$ cat src/rtl/mem_port_arbiter_if.sv
// mem_port_arbiter_if
// Bundles every handshake and bus signal of the two-port memory arbiter.
// It covers the instruction-fetch port (i_*), the data port (d_*), the
// pipeline stall outputs, the single-port memory side (mem_*) and the sticky
// timeout flag (err).
//
// Modports:
//   slave  - the arbiter itself. It receives the CPU requests and the memory
//            responses, and drives the acks, read data, stalls, memory
//            request and err.
//   master - the environment around the arbiter (CPU ports plus the memory),
//            with every direction reversed.
interface mem_port_arbiter_if;
  logic        i_req;
  logic [31:0] i_addr;
  logic        i_ack;
  logic [31:0] i_rdata;

  logic        d_req;
  logic        d_we;
  logic [31:0] d_addr;
  logic [31:0] d_wdata;
  logic        d_ack;
  logic [31:0] d_rdata;

  logic        i_stall;
  logic        d_stall;

  logic        mem_req;
  logic        mem_we;
  logic [31:0] mem_addr;
  logic [31:0] mem_wdata;
  logic        mem_ack;
  logic [31:0] mem_rdata;

  logic        err;

  modport slave (
    input  i_req, i_addr, d_req, d_we, d_addr, d_wdata, mem_ack, mem_rdata,
    output i_ack, i_rdata, d_ack, d_rdata, i_stall, d_stall,
           mem_req, mem_we, mem_addr, mem_wdata, err
  );

  modport master (
    output i_req, i_addr, d_req, d_we, d_addr, d_wdata, mem_ack, mem_rdata,
    input  i_ack, i_rdata, d_ack, d_rdata, i_stall, d_stall,
           mem_req, mem_we, mem_addr, mem_wdata, err
  );
endinterface

$ cat src/rtl/mem_port_arbiter.sv
// mem_port_arbiter
// Shares one single-port memory between an instruction-fetch port and a data
// port. Only one memory access is in flight at a time. The memory request is
// registered and held stable until the memory acks. Completion is returned to
// the winning port as a one-cycle ack, together with the read data.
//
// Arbitration: the data port normally wins. If the previous grant went to
// data and a fetch is pending, the fetch wins instead, so fetches are never
// starved. A port whose ack is high in this cycle is not granted again in the
// same cycle.
//
// Ports:
//   clock, reset - single clock; synchronous active-high reset
//   bus (slave)  - i_* fetch port, d_* data port, i_stall/d_stall,
//                  mem_* memory side, err sticky timeout flag
// Parameter:
//   TIMEOUT_CYC  - ack-wait limit (1..15); only meaningful with the timeout
//
// Optional feature: define ARB_TIMEOUT_EN to add a 4-bit ack-wait counter.
// When the memory does not ack in time, the transaction is aborted with read
// data 32'hDEADBEEF and err is set. Without the macro the arbiter waits
// forever and err is tied to 0.
module mem_port_arbiter #(
  parameter logic [3:0] TIMEOUT_CYC = 4'd15
) (
  input logic               clock,
  input logic               reset,
  mem_port_arbiter_if.slave bus
);

  typedef enum logic [1:0] {IDLE, BUSY_D, BUSY_I} state_t;

  state_t      state, state_nx;
  logic        last_d, last_d_nx;
  logic        mem_req_q, mem_req_nx;
  logic        mem_we_q, mem_we_nx;
  logic [31:0] mem_addr_q, mem_addr_nx;
  logic [31:0] mem_wdata_q, mem_wdata_nx;
  logic        i_ack_q, i_ack_nx;
  logic        d_ack_q, d_ack_nx;
  logic [31:0] i_rdata_q, i_rdata_nx;
  logic [31:0] d_rdata_q, d_rdata_nx;
  logic        d_elig, i_elig, grant_d, grant_i;

`ifdef ARB_TIMEOUT_EN
  logic [3:0]  tmo_cnt, tmo_cnt_nx;
  logic        err_q, err_nx;
`endif

  // A port being acked this cycle still has its req high (the requester has
  // not yet seen the ack), so it is masked out to avoid serving it twice.
  assign d_elig  = bus.d_req & ~d_ack_q;
  assign i_elig  = bus.i_req & ~i_ack_q;
  assign grant_d = d_elig & ~(last_d & i_elig);
  assign grant_i = i_elig & ~grant_d;

  // State and output register.
  always_ff @(posedge clock) begin
    if (reset) begin
      state       <= IDLE;
      last_d      <= 1'b0;
      mem_req_q   <= 1'b0;
      mem_we_q    <= 1'b0;
      mem_addr_q  <= '0;
      mem_wdata_q <= '0;
      i_ack_q     <= 1'b0;
      d_ack_q     <= 1'b0;
      i_rdata_q   <= '0;
      d_rdata_q   <= '0;
`ifdef ARB_TIMEOUT_EN
      tmo_cnt     <= '0;
      err_q       <= 1'b0;
`endif
    end else begin
      state       <= state_nx;
      last_d      <= last_d_nx;
      mem_req_q   <= mem_req_nx;
      mem_we_q    <= mem_we_nx;
      mem_addr_q  <= mem_addr_nx;
      mem_wdata_q <= mem_wdata_nx;
      i_ack_q     <= i_ack_nx;
      d_ack_q     <= d_ack_nx;
      i_rdata_q   <= i_rdata_nx;
      d_rdata_q   <= d_rdata_nx;
`ifdef ARB_TIMEOUT_EN
      tmo_cnt     <= tmo_cnt_nx;
      err_q       <= err_nx;
`endif
    end
  end

  // Next-state logic. Every registered output holds its value unless a grant,
  // a completion or a timeout changes it. The acks default to 0 so that they
  // are single-cycle pulses.
  always_comb begin
    state_nx     = state;
    last_d_nx    = last_d;
    mem_req_nx   = mem_req_q;
    mem_we_nx    = mem_we_q;
    mem_addr_nx  = mem_addr_q;
    mem_wdata_nx = mem_wdata_q;
    i_ack_nx     = 1'b0;
    d_ack_nx     = 1'b0;
    i_rdata_nx   = i_rdata_q;
    d_rdata_nx   = d_rdata_q;
`ifdef ARB_TIMEOUT_EN
    tmo_cnt_nx   = tmo_cnt;
    err_nx       = err_q;
`endif

    case (state)
      IDLE: begin
        if (grant_d) begin
          state_nx     = BUSY_D;
          last_d_nx    = 1'b1;
          mem_req_nx   = 1'b1;
          mem_we_nx    = bus.d_we;
          mem_addr_nx  = bus.d_addr;
          mem_wdata_nx = bus.d_wdata;
`ifdef ARB_TIMEOUT_EN
          tmo_cnt_nx   = '0;
`endif
        end else if (grant_i) begin
          state_nx     = BUSY_I;
          last_d_nx    = 1'b0;
          mem_req_nx   = 1'b1;
          mem_we_nx    = 1'b0;
          mem_addr_nx  = bus.i_addr;
          mem_wdata_nx = '0;
`ifdef ARB_TIMEOUT_EN
          tmo_cnt_nx   = '0;
`endif
        end
      end

      BUSY_D, BUSY_I: begin
        // A memory ack wins over a timeout that expires in the same cycle.
        if (bus.mem_ack) begin
          state_nx   = IDLE;
          mem_req_nx = 1'b0;
          if (state == BUSY_D) begin
            d_ack_nx   = 1'b1;
            d_rdata_nx = bus.mem_rdata;
          end else begin
            i_ack_nx   = 1'b1;
            i_rdata_nx = bus.mem_rdata;
          end
        end
`ifdef ARB_TIMEOUT_EN
        else if (tmo_cnt == TIMEOUT_CYC) begin
          state_nx   = IDLE;
          mem_req_nx = 1'b0;
          err_nx     = 1'b1;
          if (state == BUSY_D) begin
            d_ack_nx   = 1'b1;
            d_rdata_nx = 32'hDEADBEEF;
          end else begin
            i_ack_nx   = 1'b1;
            i_rdata_nx = 32'hDEADBEEF;
          end
        end else begin
          tmo_cnt_nx = tmo_cnt + 4'd1;
        end
`endif
      end

      default: state_nx = IDLE;
    endcase
  end

  assign bus.mem_req   = mem_req_q;
  assign bus.mem_we    = mem_we_q;
  assign bus.mem_addr  = mem_addr_q;
  assign bus.mem_wdata = mem_wdata_q;
  assign bus.i_ack     = i_ack_q;
  assign bus.d_ack     = d_ack_q;
  assign bus.i_rdata   = i_rdata_q;
  assign bus.d_rdata   = d_rdata_q;
  assign bus.i_stall   = bus.i_req & ~i_ack_q;
  assign bus.d_stall   = bus.d_req & ~d_ack_q;

`ifdef ARB_TIMEOUT_EN
  assign bus.err = err_q;
`else
  // The timeout limit has no function in this build. It is folded into a
  // deliberately unused net so that the parameter still counts as consumed.
  logic unused_timeout_cyc;
  assign unused_timeout_cyc = ^TIMEOUT_CYC;
  assign bus.err            = 1'b0;
`endif

endmodule

$ cat src/flat_wrapper.sv
// flat-port wrapper written by rule: the top's interface ports become plain ports
module mem_port_arbiter_flat 
#(
  parameter logic [3:0] TIMEOUT_CYC = 4'd15
)
  (clock, reset, bus_i_req, bus_i_addr, bus_d_req, bus_d_we, bus_d_addr, bus_d_wdata, bus_mem_ack, bus_mem_rdata, bus_i_ack, bus_i_rdata, bus_d_ack, bus_d_rdata, bus_i_stall, bus_d_stall, bus_mem_req, bus_mem_we, bus_mem_addr, bus_mem_wdata, bus_err);
  mem_port_arbiter_if bus_i ();
  input logic clock;
  input logic reset;
  input wire logic [$bits(bus_i.i_req)-1:0] bus_i_req;
  input wire logic [$bits(bus_i.i_addr)-1:0] bus_i_addr;
  input wire logic [$bits(bus_i.d_req)-1:0] bus_d_req;
  input wire logic [$bits(bus_i.d_we)-1:0] bus_d_we;
  input wire logic [$bits(bus_i.d_addr)-1:0] bus_d_addr;
  input wire logic [$bits(bus_i.d_wdata)-1:0] bus_d_wdata;
  input wire logic [$bits(bus_i.mem_ack)-1:0] bus_mem_ack;
  input wire logic [$bits(bus_i.mem_rdata)-1:0] bus_mem_rdata;
  output wire logic [$bits(bus_i.i_ack)-1:0] bus_i_ack;
  output wire logic [$bits(bus_i.i_rdata)-1:0] bus_i_rdata;
  output wire logic [$bits(bus_i.d_ack)-1:0] bus_d_ack;
  output wire logic [$bits(bus_i.d_rdata)-1:0] bus_d_rdata;
  output wire logic [$bits(bus_i.i_stall)-1:0] bus_i_stall;
  output wire logic [$bits(bus_i.d_stall)-1:0] bus_d_stall;
  output wire logic [$bits(bus_i.mem_req)-1:0] bus_mem_req;
  output wire logic [$bits(bus_i.mem_we)-1:0] bus_mem_we;
  output wire logic [$bits(bus_i.mem_addr)-1:0] bus_mem_addr;
  output wire logic [$bits(bus_i.mem_wdata)-1:0] bus_mem_wdata;
  output wire logic [$bits(bus_i.err)-1:0] bus_err;
  assign bus_i.i_req = bus_i_req;
  assign bus_i.i_addr = bus_i_addr;
  assign bus_i.d_req = bus_d_req;
  assign bus_i.d_we = bus_d_we;
  assign bus_i.d_addr = bus_d_addr;
  assign bus_i.d_wdata = bus_d_wdata;
  assign bus_i.mem_ack = bus_mem_ack;
  assign bus_i.mem_rdata = bus_mem_rdata;
  assign bus_i_ack = bus_i.i_ack;
  assign bus_i_rdata = bus_i.i_rdata;
  assign bus_d_ack = bus_i.d_ack;
  assign bus_d_rdata = bus_i.d_rdata;
  assign bus_i_stall = bus_i.i_stall;
  assign bus_d_stall = bus_i.d_stall;
  assign bus_mem_req = bus_i.mem_req;
  assign bus_mem_we = bus_i.mem_we;
  assign bus_mem_addr = bus_i.mem_addr;
  assign bus_mem_wdata = bus_i.mem_wdata;
  assign bus_err = bus_i.err;
  mem_port_arbiter #(.TIMEOUT_CYC(TIMEOUT_CYC)) u_core (.clock(clock), .reset(reset), .bus(bus_i));
endmodule
$ cat config.mk
export PLATFORM = asap7
export DESIGN_NAME = mem_port_arbiter_flat
export DESIGN_NICKNAME = d
export VERILOG_FILES = /design/src/rtl/mem_port_arbiter_if.sv /design/src/rtl/mem_port_arbiter.sv /design/src/flat_wrapper.sv
export SDC_FILE = /design/constraint.sdc
export NUM_CORES = 1
export LEC_CHECK = 0
export ABC_AREA = 1
export BUFFER_PORTS_ARGS = -buffer_cell BUFx2_ASAP7_75t_R
export CORE_ASPECT_RATIO = 1.5
export CORE_UTILIZATION = 30
export CORNER = TC
export DETAILED_ROUTE_END_ITERATION = 10
export GPL_TIMING_DRIVEN = 0
export SYNTH_ARGS = -nofsm -noshare
export SYNTH_HDL_FRONTEND = slang
export SYNTH_SLANG_ARGS = --single-unit
$ cat constraint.sdc
# times in ps, capacitances in fF
create_clock -name clock -period 300 [get_ports clock]
set_input_delay 90 -clock clock [delete_from_list [all_inputs] [get_ports clock]]
set_output_delay 90 -clock clock [all_outputs]
set_load 2 [all_outputs]
-- Word-level counts from Yosys, hierarchy flattened
Index checks and enable logic that the tools add are counted.
- input bits: 134
- bits in registers: 135
- memory bits (writable): 0
- output and inout bits: 135
- memories: 0
- memory bits (read-only): 0
- latch bits: 0
- reductions and logical operators: 10
- mux-type cells: 17
- magnitude comparators: 0
- equality and inequality tests: 4
- bitwise logic cells: 12
- shift operators: 0
- div/mod/pow operators: 0
- $mul: 0
- add/subtract/negate cells: 0
- operators with widths (operator ; number):
    2-to-1 mux 32 bit ; 4
    AND reduction 3 bit ; 3
    2-to-1 mux 1 bit ; 8
    inverter 1 bit ; 7
    2-to-1 mux 2 bit ; 3
    AND 1 bit ; 5
    one-hot mux 2 bit (2 select lines) ; 1
    AND reduction 2 bit ; 2
    nonzero test 2 bit ; 2
    inequality test 3 x 1 -> 1 bit (second input constant) ; 1
    OR reduction 3 bit ; 1
    equality test 2 x 1 -> 1 bit (second input constant) ; 1
    equality test 2 bit (second input constant) ; 1
    zero test 2 bit ; 1
    inequality test 2 bit (second input constant) ; 1
    one-hot mux 1 bit (2 select lines) ; 1
    OR reduction 2 bit ; 1

-- Depth between registers and ports, before layout
Gate-level depths: netlist (run 1).
- word-level depth: 10
- mapped depth: 7

-- Worst setup path after synthesis (run 1)
OpenSTA, ideal clock, no wires.
- path type: input to register
- from: input reset
- to: register u_core.mem_addr_q[10], in the netlist u_core.bus.mem_addr[10]
- path slack: 55.0 ps
- library setup time: 21.0 ps
- arrival time: 224.0 ps
- stages: 5
- path through: BUFx3 -> INVx2 -> BUFx2 -> OAI21x1 -> AOI21x1
- RTL lines (what ; RTL line ; text):
    start: declaration ; flat_wrapper.sv:9 ; input logic reset;
    end signal: assignment ; mem_port_arbiter.sv:79 ; mem_addr_q <= mem_addr_nx;
    end: declaration ; mem_port_arbiter.sv:37 ; logic [31:0] mem_addr_q, mem_addr_nx;

-- Final worst setup path (run 1)
- from: register u_core.d_ack_q, in the netlist u_core.bus.d_ack
- to: output bus_d_stall
- word-level cells in the longest chain between the ends: 2
- RTL lines (what ; RTL line ; text):
    start: declaration ; mem_port_arbiter.sv:40 ; logic d_ack_q, d_ack_nx;
    start signal: assignment ; mem_port_arbiter.sv:82 ; d_ack_q <= d_ack_nx;
    inverter 1 bit ; mem_port_arbiter.sv:180 ; assign bus.d_stall = bus.d_req & ~d_ack_q;
    AND 1 bit ; mem_port_arbiter.sv:180 ;
    end: declaration ; flat_wrapper.sv:23 ; output wire logic [$bits(bus_i.d_stall)-1:0] bus_d_stall;
Every way passes these cells.

==> impl_metrics.ini, run 1 <==
[status]
status = finished clean

[setup_path]
crit_fanout = 3
rr_startpoint = u_core.bus.d_ack
crit_path_end_kind = output pin
r2r_end = u_core.bus.mem_addr[9]
crit_required_ps = 210
critical_path_class = reg -> out
critPathBufInv = 2
path_cells = NAND2x2 -> INVx2 -> BUFx2
path_delay_family = flip-flops
worstPathArrival_ps = 194
cp_slowest_stage_delay_ps = 61
reg2reg_slack_ps = 55
slowest_stage = DFFHQNx1
critPathLaunchType = flip-flop
r2r_cells = 7

[power]
cellPowerDensity_nw_per_um2 = 13700
peakVddDrop_mv = 5.68
p_leak_nw = 107

[detailed_routing]
dr.pass1.iters = 3
wl_per_cell_um = 2.10
wl_m4_um = 246
antenna_left = 0
dr_wl_m3_mm = 1.21
drt_iter0_drc = 57
num_vias = 6963
via_per_inst = 5.80
drc = 0
drt-m2-wl_um = 910
routed_wl_mm = 2.53

[die]
coreArea_um2 = 320
die_h_um = 24.0
start_util_pct = 30.3
dieArea_um2 = 401
rows = 81
io_pins = 269
die_x_um = 16.7

[clocking]
cts.sinks = 135
clk_latency_ps = 78
htree_levels = 4
cts-root-buf = BUFx8
cts_hold_buf = 0
cts_max_path_buffers = 2
clkTransAtPathRegs_ps = 12
numCtsBuffers = 17
cts_setup_buffers = 0
cts_repair_resize_count = 0
cts_tree = built

[place]
io_buffers = 266
dp.cells = 1168
place_hpwl_mm = 2.00
gp_congestion = 0.546

[job]
drv_cap = 0

[cells_and_area]
nets = 1160
layout_commonest_cell = BUFx2
areaGrowthSynthToFinish_pct = 32.9
final_cells = 1201
diodes = 0
mostFrequentLayoutCells = BUFx2 (290), INVx1 (168), DFFHQNx1 (135)
drive_gt1_share_pct = 34.9

[logic_synthesis]
postSynthCellCount = 740
synth_nets = 874
syn_area_um2 = 97.1
synth_area_per_cell_um2 = 0.131
yosys_warnings = 1
ys_seq_area_share_pct = 40.5
yosysUniqueCellTypes = 20
synth_seq_cells = 135

[sta]
fin_crit_sh_pct = 94.7
period_needed_ps = 284
skew_ps = 5.99
finalHoldViolCount = 0
drv_slew = 0
relSlewSlack_pct = 74.4
worstMarginPinSlew_ps = 82.0
setup_viol = 0
rsz0062_at_grt = false
max_freq_ghz = 3.52
setup_tns_ps = 0

[global_routing]
grt_pass1_wl_mm = 3.89
grt_overflow_total = 0
grt_pass1_vias = 7172
grt_max_degree = 17
grt_use_total_pct = 7.77

[worst_hold_path]
min_path_cells = 3
holdPathEnd = u_core.bus.mem_addr[22]
hold_class = in -> reg
hold_start = bus_i_addr[22]
-- Yosys cell counts (all sizes together) --
| library cell | count | area (um2) |
|---|---|---|
| INV | 171 | 7.52 |
| DFFHQN | 135 | 39.4 |
| AOI21 | 103 | 12.0 |
| NAND2 | 72 | 6.36 |
| NOR2 | 67 | 5.86 |
| AOI211 | 62 | 10.8 |
| BUF | 53 | 4.93 |
| OAI21 | 34 | 3.97 |
| NAND3 | 33 | 5.29 |
| OA21 | 4 | 0.408 |
| AND2 | 3 | 0.321 |
| AO21 | 1 | 0.0875 |
| OR3 | 1 | 0.0875 |
| TIELO | 1 | 0.0437 |
-- worst reg2reg max path: stages (launching register included) --
cell,delay [ps]
DFFHQNx1,61
NAND2x2,14
BUFx3,22
AOI21x1,23
BUFx4f,38
BUFx4f,38
OAI21x1,17
AOI21x1,16
-- state kept, by name (all words and copies together) (netlist names) --
register,cells
u_core.bus.d_ack,1
u_core.bus.d_rdata,32
u_core.bus.i_ack,1
u_core.bus.i_rdata,32
u_core.bus.mem_addr,32
u_core.bus.mem_req,1
u_core.bus.mem_wdata,32
u_core.bus.mem_we,1
u_core.last_d,1
u_core.state,2
-- layout make-up --
type	instances	area (um2)
well taps	162	4.72
flip-flops and latches	135	39.4
multi-input cells	380	45.2
repair buffers	267	19.5
inverters	171	7.52
tie cells	1	0.0437
fillers	1652	191
plain buffers	53	4.93
clock buffers	22	6.62
clock inverters	10	1.15
-- cells by family after synthesis --
group	count (synthesis)	share of synthesized area (%)
other cells	1	0.0450
flops	135	40.5
compound gates	204	28.1
buf+inv	224	12.8
simple gates	176	18.5
-- where the power goes --
group          internal (mW)  total (mW)  switching (mW)
combinational          0.148       0.392           0.244
sequential             0.608       0.621          0.0132
clock                  0.486       0.759           0.272
total                   1.24        1.77           0.530
-- worst max path at each step --
stage,endpoint,slack [ps],startpoint,cells after the start
2_1_floorplan,u_core.bus.mem_addr[10],55,reset,5
3_3_place_gp,u_core.bus.mem_addr[17],19,bus_i_req,6
3_5_place_dp,u_core.bus.mem_addr[16],18,bus_i_req,6
4_1_cts,bus_d_stall,1,u_core.bus.d_ack,3
5_1_grt,bus_d_stall,5,u_core.bus.d_ack,3
6_report,bus_d_stall,16,u_core.bus.d_ack,3
-- per-layer routing --
| layer | vias to the layer above | part of all wire [%] | global-route usage, % |
|---|---|---|---|
| M3 | 360 | 48 | 15.6 |
| M1 | 2877 | - | - |
| M5 | 0 | 6.2 | 3.70 |
| M7 | - | 0 | 0 |
| M4 | 142 | 9.7 | 4.03 |
| M2 | 3584 | 36 | 14.8 |
| M6 | 0 | 0 | 0 |
-- through the flow --
stage	setup WS (ps)	instance area (um2)	util [%]	power [mW]	hold WS [ps]
2_1_floorplan	55.0	97.1	-	0.913	73.4
3_3_place_gp	18.9	121	37.9	1.03	67.0
3_5_place_dp	17.5	121	37.9	1.03	67.5
4_1_cts	1.31	129	40.3	1.79	30.0
5_1_grt	4.69	129	40.3	1.83	31.3
6_report	16.0	129	40.3	1.77	35.7
No activity file was read; power rests on OpenSTA's default activity.
==> run 2, diff against run 1 <==
--- a/config.mk
+++ b/config.mk
@@ -6,11 +6,11 @@
 export NUM_CORES = 1
 export LEC_CHECK = 0
 export ABC_AREA = 1
-export BUFFER_PORTS_ARGS = -buffer_cell BUFx2_ASAP7_75t_R
 export CORE_ASPECT_RATIO = 1.5
 export CORE_UTILIZATION = 30
 export CORNER = TC
 export DETAILED_ROUTE_END_ITERATION = 10
+export DONT_BUFFER_PORTS = 1
 export GPL_TIMING_DRIVEN = 0
 export SYNTH_ARGS = -nofsm -noshare
 export SYNTH_HDL_FRONTEND = slang
==> run 2 against run 1 <==
Against the previous run:
- sequential power about the same
- clock power up 6.5%
- cell area down 15%
- register-to-register slack worse by 3 ps
- final cell count down 22%
- hold slack worse by 18 ps
- non-clock buffer count down 267
- total power down 1.7%
- die area unchanged
- sequential share of layout area up 5.3 points
- critical endpoint unchanged
==> impl_metrics.ini, run 2 (synthesis gave the netlist of run 1 again) <==
[sta]
finalHoldViolCount = 0
worstMarginPinSlew_ps = 80.8
drv_slew = 0
skew_ps = 5.49
relSlewSlack_pct = 74.7
max_freq_ghz = 3.65
setup_viol = 0
holdWs_ps = 17.2
setup_tns_ps = 0
rsz0062_at_grt = false
fin_crit_sh_pct = 91.4
period_needed_ps = 274

[cells_and_area]
final_util_pct = 34.3
mostFrequentLayoutCells = INVx1 (168), DFFHQNx1 (135), AOI21x1 (103)
layout_commonest_cell = INVx1
design_area_um2 = 110
areaGrowthSynthToFinish_pct = 13.2
drive_gt1_share_pct = 12.4
diodes = 0
nets = 893

[clocking]
cts.sinks = 135
cts_repair_resize_count = 0
numCtsBuffers = 17
cts_setup_buffers = 0
clk_latency_ps = 78
clkTransAtPathRegs_ps = 12
cts_hold_buf = 0
htree_levels = 4
cts-root-buf = BUFx8
cts_tree = built
cts_max_path_buffers = 2

[place]
dpl_cell_area_um2 = 102
gp_congestion = 0.549
io_buffers = 0
place_hpwl_mm = 1.90

[global_routing]
grt_overflow_total = 0
grt_max_degree = 17
grt_use_total_pct = 7.34
grt_pass1_wl_mm = 3.54
grt_pass1_vias = 5824

[die]
io_pins = 269
die_h_um = 24.0
start_util_pct = 30.3
dieArea_um2 = 401
die_x_um = 16.7
coreArea_um2 = 320
rows = 81

[setup_path]
crit_end = bus_d_stall
crit_start = u_core.bus.d_ack
critPathLaunchType = flip-flop
crit_path_end_kind = output pin
r2r_cells = 6
critical_path_class = reg -> out
crit_required_ps = 210
rr_startpoint = u_core.state[0]
reg2reg_slack_ps = 52
worstPathArrival_ps = 184
crit_fanout = 3
r2r_end = u_core.bus.mem_addr[3]

[power]
switching_share_pct = 28.4
p_clk_share_pct = 46.4
cellPowerDensity_nw_per_um2 = 15800
power_switching_uw = 495
p_int_mw = 1.25
total_power_mw = 1.74
peakVddDrop_mv = 5.86
comb_power_share_pct = 17.9
p_seq_share_pct = 35.7
p_leak_nw = 84.3

[worst_hold_path]
hold_class = in -> reg
hold_start = bus_i_addr[15]

[job]
drv_cap = 0

[detailed_routing]
via_per_inst = 6.36
drt_iter0_drc = 67
dr.pass1.iters = 4
antenna_left = 0
wl_per_cell_um = 2.58
num_vias = 5937
drc = 0
routed_wl_mm = 2.41

[status]
status = finished clean
run 2: changes by cell type in the layout (fill, tap and decap cells not counted):
cell	previous run	this run
BUFx2	290	25
INVx6	2	0
BUFx10	1	3
BUFx24	2	3
BUFx4f	10	11
INVx3	4	2
CKINVDCx5p33	1	0
BUFx3	15	14
run 2: how the worst min path moves through the flow:
stage,depth (start not counted),slack [ps],endpoint
floorplan,3,73,u_core.bus.mem_addr[0]
global placement,3,77,u_core.bus.mem_addr[7]
detailed placement,3,77,u_core.bus.i_rdata[13]
CTS,2,13,u_core.bus.mem_addr[28]
global route,2,13,u_core.bus.mem_addr[11]
finish,2,17,u_core.bus.mem_addr[15]
run 2: layer usage:
metal  vias to the layer above  track usage [%]  wire, um
M2                        3051             13.3       793
M7                           -                0         0
M5                           2             3.71       172
M3                         401             14.2      1120
M4                         140             5.11       333
M1                        2343                -         -
M6                           0                0         0
run 2: cell type report:
cell class              instances  area, um2
inverters                     171       7.52
tie cells                       1     0.0437
well taps                     162       4.72
fillers                      1469        210
clock buffers                  27       7.65
clock inverters                 5      0.452
plain buffers                  53       4.93
flip-flops and latches        135       39.4
multi-input cells             380       45.2
run 2: metrics by stage:
step                cells  worst slack, ps
floorplan             740             55.0
global placement      902             19.2
detailed placement    902             19.1
CTS                   934             21.0
global route          934             15.9
finish                934             25.9
run 2: critical path: stages (launching register included):
cell	delay (ps)
DFFHQNx1	60
NAND2x2	25
INVx2	20
run 2: power by group through the flow:
stage                     registers, mW  clock network [mW]  logic (mW)
after global routing              0.623               0.838       0.333
after global placement            0.636                   0       0.316
after floorplan                   0.635                   0       0.278
final                             0.621               0.808       0.311
after detailed placement          0.636                   0       0.318
after CTS                         0.622               0.818       0.319
==> run 3, diff against run 2 <==
==> constraint.sdc (replaced) <==
# times in ps, capacitances in fF
create_clock -name clock -period 220 [get_ports clock]
set_input_delay 66 -clock clock [delete_from_list [all_inputs] [get_ports clock]]
set_output_delay 66 -clock clock [all_outputs]
set_load 2 [all_outputs]
==> run 3 against run 2 <==
Against the previous run:
- the run now ends with negative setup slack unresolved
- core utilization is 9.8 points higher
- sequential power grew 39%
- combinational power increased by 130%
- global-route usage is 0.89 points higher
- die area unchanged
- via count grew 16%
- critical path depth unchanged
- final cell count increased by 20%
- largest power group unchanged
- count of clock-buffer cells in the layout is 2 lower
- worst setup slack got worse by 55 ps
- clock skew is 1.6 ps higher
==> impl_metrics.ini, run 3 (synthesis gave the netlist of run 1 again) <==
[die]
start_util_pct = 30.3
rows = 81
io_pins = 269
die_x_um = 16.7
dieArea_um2 = 401
coreArea_um2 = 320
die_h_um = 24.0

[place]
io_buffers = 0
gp_congestion = 0.547
place_hpwl_mm = 1.92
dp.cells = 902
place_ws_ps = -36.8

[sta]
max_freq_ghz = 4.02
period_needed_ps = 249
setup_viol = 119
fin_crit_sh_pct = 113
worstMarginPinSlew_ps = 72.1
finalHoldViolCount = 0
skew_ps = 7.10
relSlewSlack_pct = 77.5
rsz0062_at_grt = true
drv_slew = 0
setup_slack_ps = -28.8
setup_tns_ps = -1522

[setup_path]
crit_path_end_kind = output pin
path_cells = NAND2x2 -> INVx3
critPathLaunchType = flip-flop
path_delay_family = flip-flops
worstPathArrival_ps = 183
crit_fanout = 3
critical_path_class = reg -> out
slowest_stage = DFFHQNx1
crit_required_ps = 154
cp_slowest_stage_delay_ps = 62
critPathBufInv = 1

[detailed_routing]
via_per_inst = 6.14
antenna_left = 0
dr.pass1.iters = 4
routed.top_layer = M5
wl_per_cell_um = 2.45
dr_wl_m3_mm = 1.39
drc = 0
drt_iter0_drc = 56
wl_m4_um = 314
drt-m2-wl_um = 885
num_vias = 6875
routed_wl_mm = 2.74

[cells_and_area]
drive_gt1_share_pct = 50.9
nets = 1079
final_util_pct = 44.1
regArea_um2 = 39.4
multiInputGateArea_um2 = 50.7
fillers = 1456
mostFrequentLayoutCells = BUFx2 (144), DFFHQNx1 (135), INVx2 (132)
layout_commonest_cell = BUFx2
diodes = 0
final_cells = 1120
areaGrowthSynthToFinish_pct = 45.5

[status]
status = complete, but fails checks
violations = negative setup slack

[clocking]
clk_latency_ps = 80
cts-root-buf = BUFx8
cts_max_path_buffers = 2
cts_tree = built
numCtsBuffers = 17
htree_levels = 4
clkTransAtPathRegs_ps = 12
cts.sinks = 135

[power]
p_int_mw = 1.82
cellPowerDensity_nw_per_um2 = 18500
p_leak_nw = 134
comb_power_share_pct = 27.4
total_power_mw = 2.61
power_switching_uw = 785
p_clk_share_pct = 39.6
p_seq_share_pct = 33.0
switching_share_pct = 30.1
peakVddDrop_mv = 7.10

[global_routing]
grt_max_degree = 17
grt_pass1_wl_mm = 4.03
grt_overflow_total = 0
grt_use_total_pct = 8.23
grt_pass1_vias = 7053

[job]
drv_cap = 0

[worst_hold_path]
hold_class = in -> reg
==> run 3: cell count changes in the layout (fill, tap and decap cells not counted), sizes merged <==
| cell | delta |
|---|---|
| INV | +2 |
| BUF | +184 |
==> run 3: path summary, 6_finish.rpt <==
kind / from / endpoint / slack [ps] / depth (start not counted)
setup / recovery: u_core.bus.d_ack / bus_d_stall / -29 / 2
hold / removal: bus_mem_rdata[25] / u_core.bus.i_rdata[25] / 5 / 2
setup reg to reg: u_core.bus.d_ack / u_core.bus.mem_addr[19] / -25 / 8
hold reg to reg: u_core.bus.i_rdata[11] / u_core.bus.i_rdata[11] / 72 / 3
==> run 3: per-stage QoR <==
stage          cell area, um2  hold slack [ps]
5_1_grt                   141             2.90
3_3_place_gp              102             74.9
2_1_floorplan            97.1             73.4
3_5_place_dp              102             75.4
4_1_cts                   135             2.67
6_report                  141             4.89
==> run 3: routing by layer <==
layer | global-route usage [%] | vias up
M6 | 0 | 0
M5 | 3.36 | 0
M7 | 0 | -
M3 | 17.1 | 436
M1 | - | 2702
M4 | 4.74 | 143
M2 | 15.1 | 3594
==> run 3: layout make-up <==
type / count / area share (%)
Tie cell: 1 / 0.0310
Clock buffer: 25 / 4.90
Sequential cell: 135 / 27.9
Clock inverter: 7 / 0.433
Inverter: 171 / 6.72
Multi-Input combinational cell: 380 / 35.9
Timing Repair Buffer: 191 / 14.9
Buffer: 48 / 5.91
Tap cell: 162 / 3.34
==> run 3: power groups by stage <==
stage,registers [mW],clock network (mW),logic [mW]
after floorplan,0.866,0,0.380
after global placement,0.867,0,0.433
after detailed placement,0.868,0,0.436
after CTS,0.855,1.05,0.667
after global routing,0.863,1.07,0.750
final,0.861,1.03,0.714
==> run 3: what timing repair did <==
item / 4_1_cts / 5_1_grt
hold buffers: 128 / 0
gates resized for setup: 268 / 130
endpoints found under the setup margin: 198 / 265
endpoints found under the hold margin: 125 / 0
setup buffers: 30 / 9
pin swaps: 47 / 23
gates cloned: 17 / 9
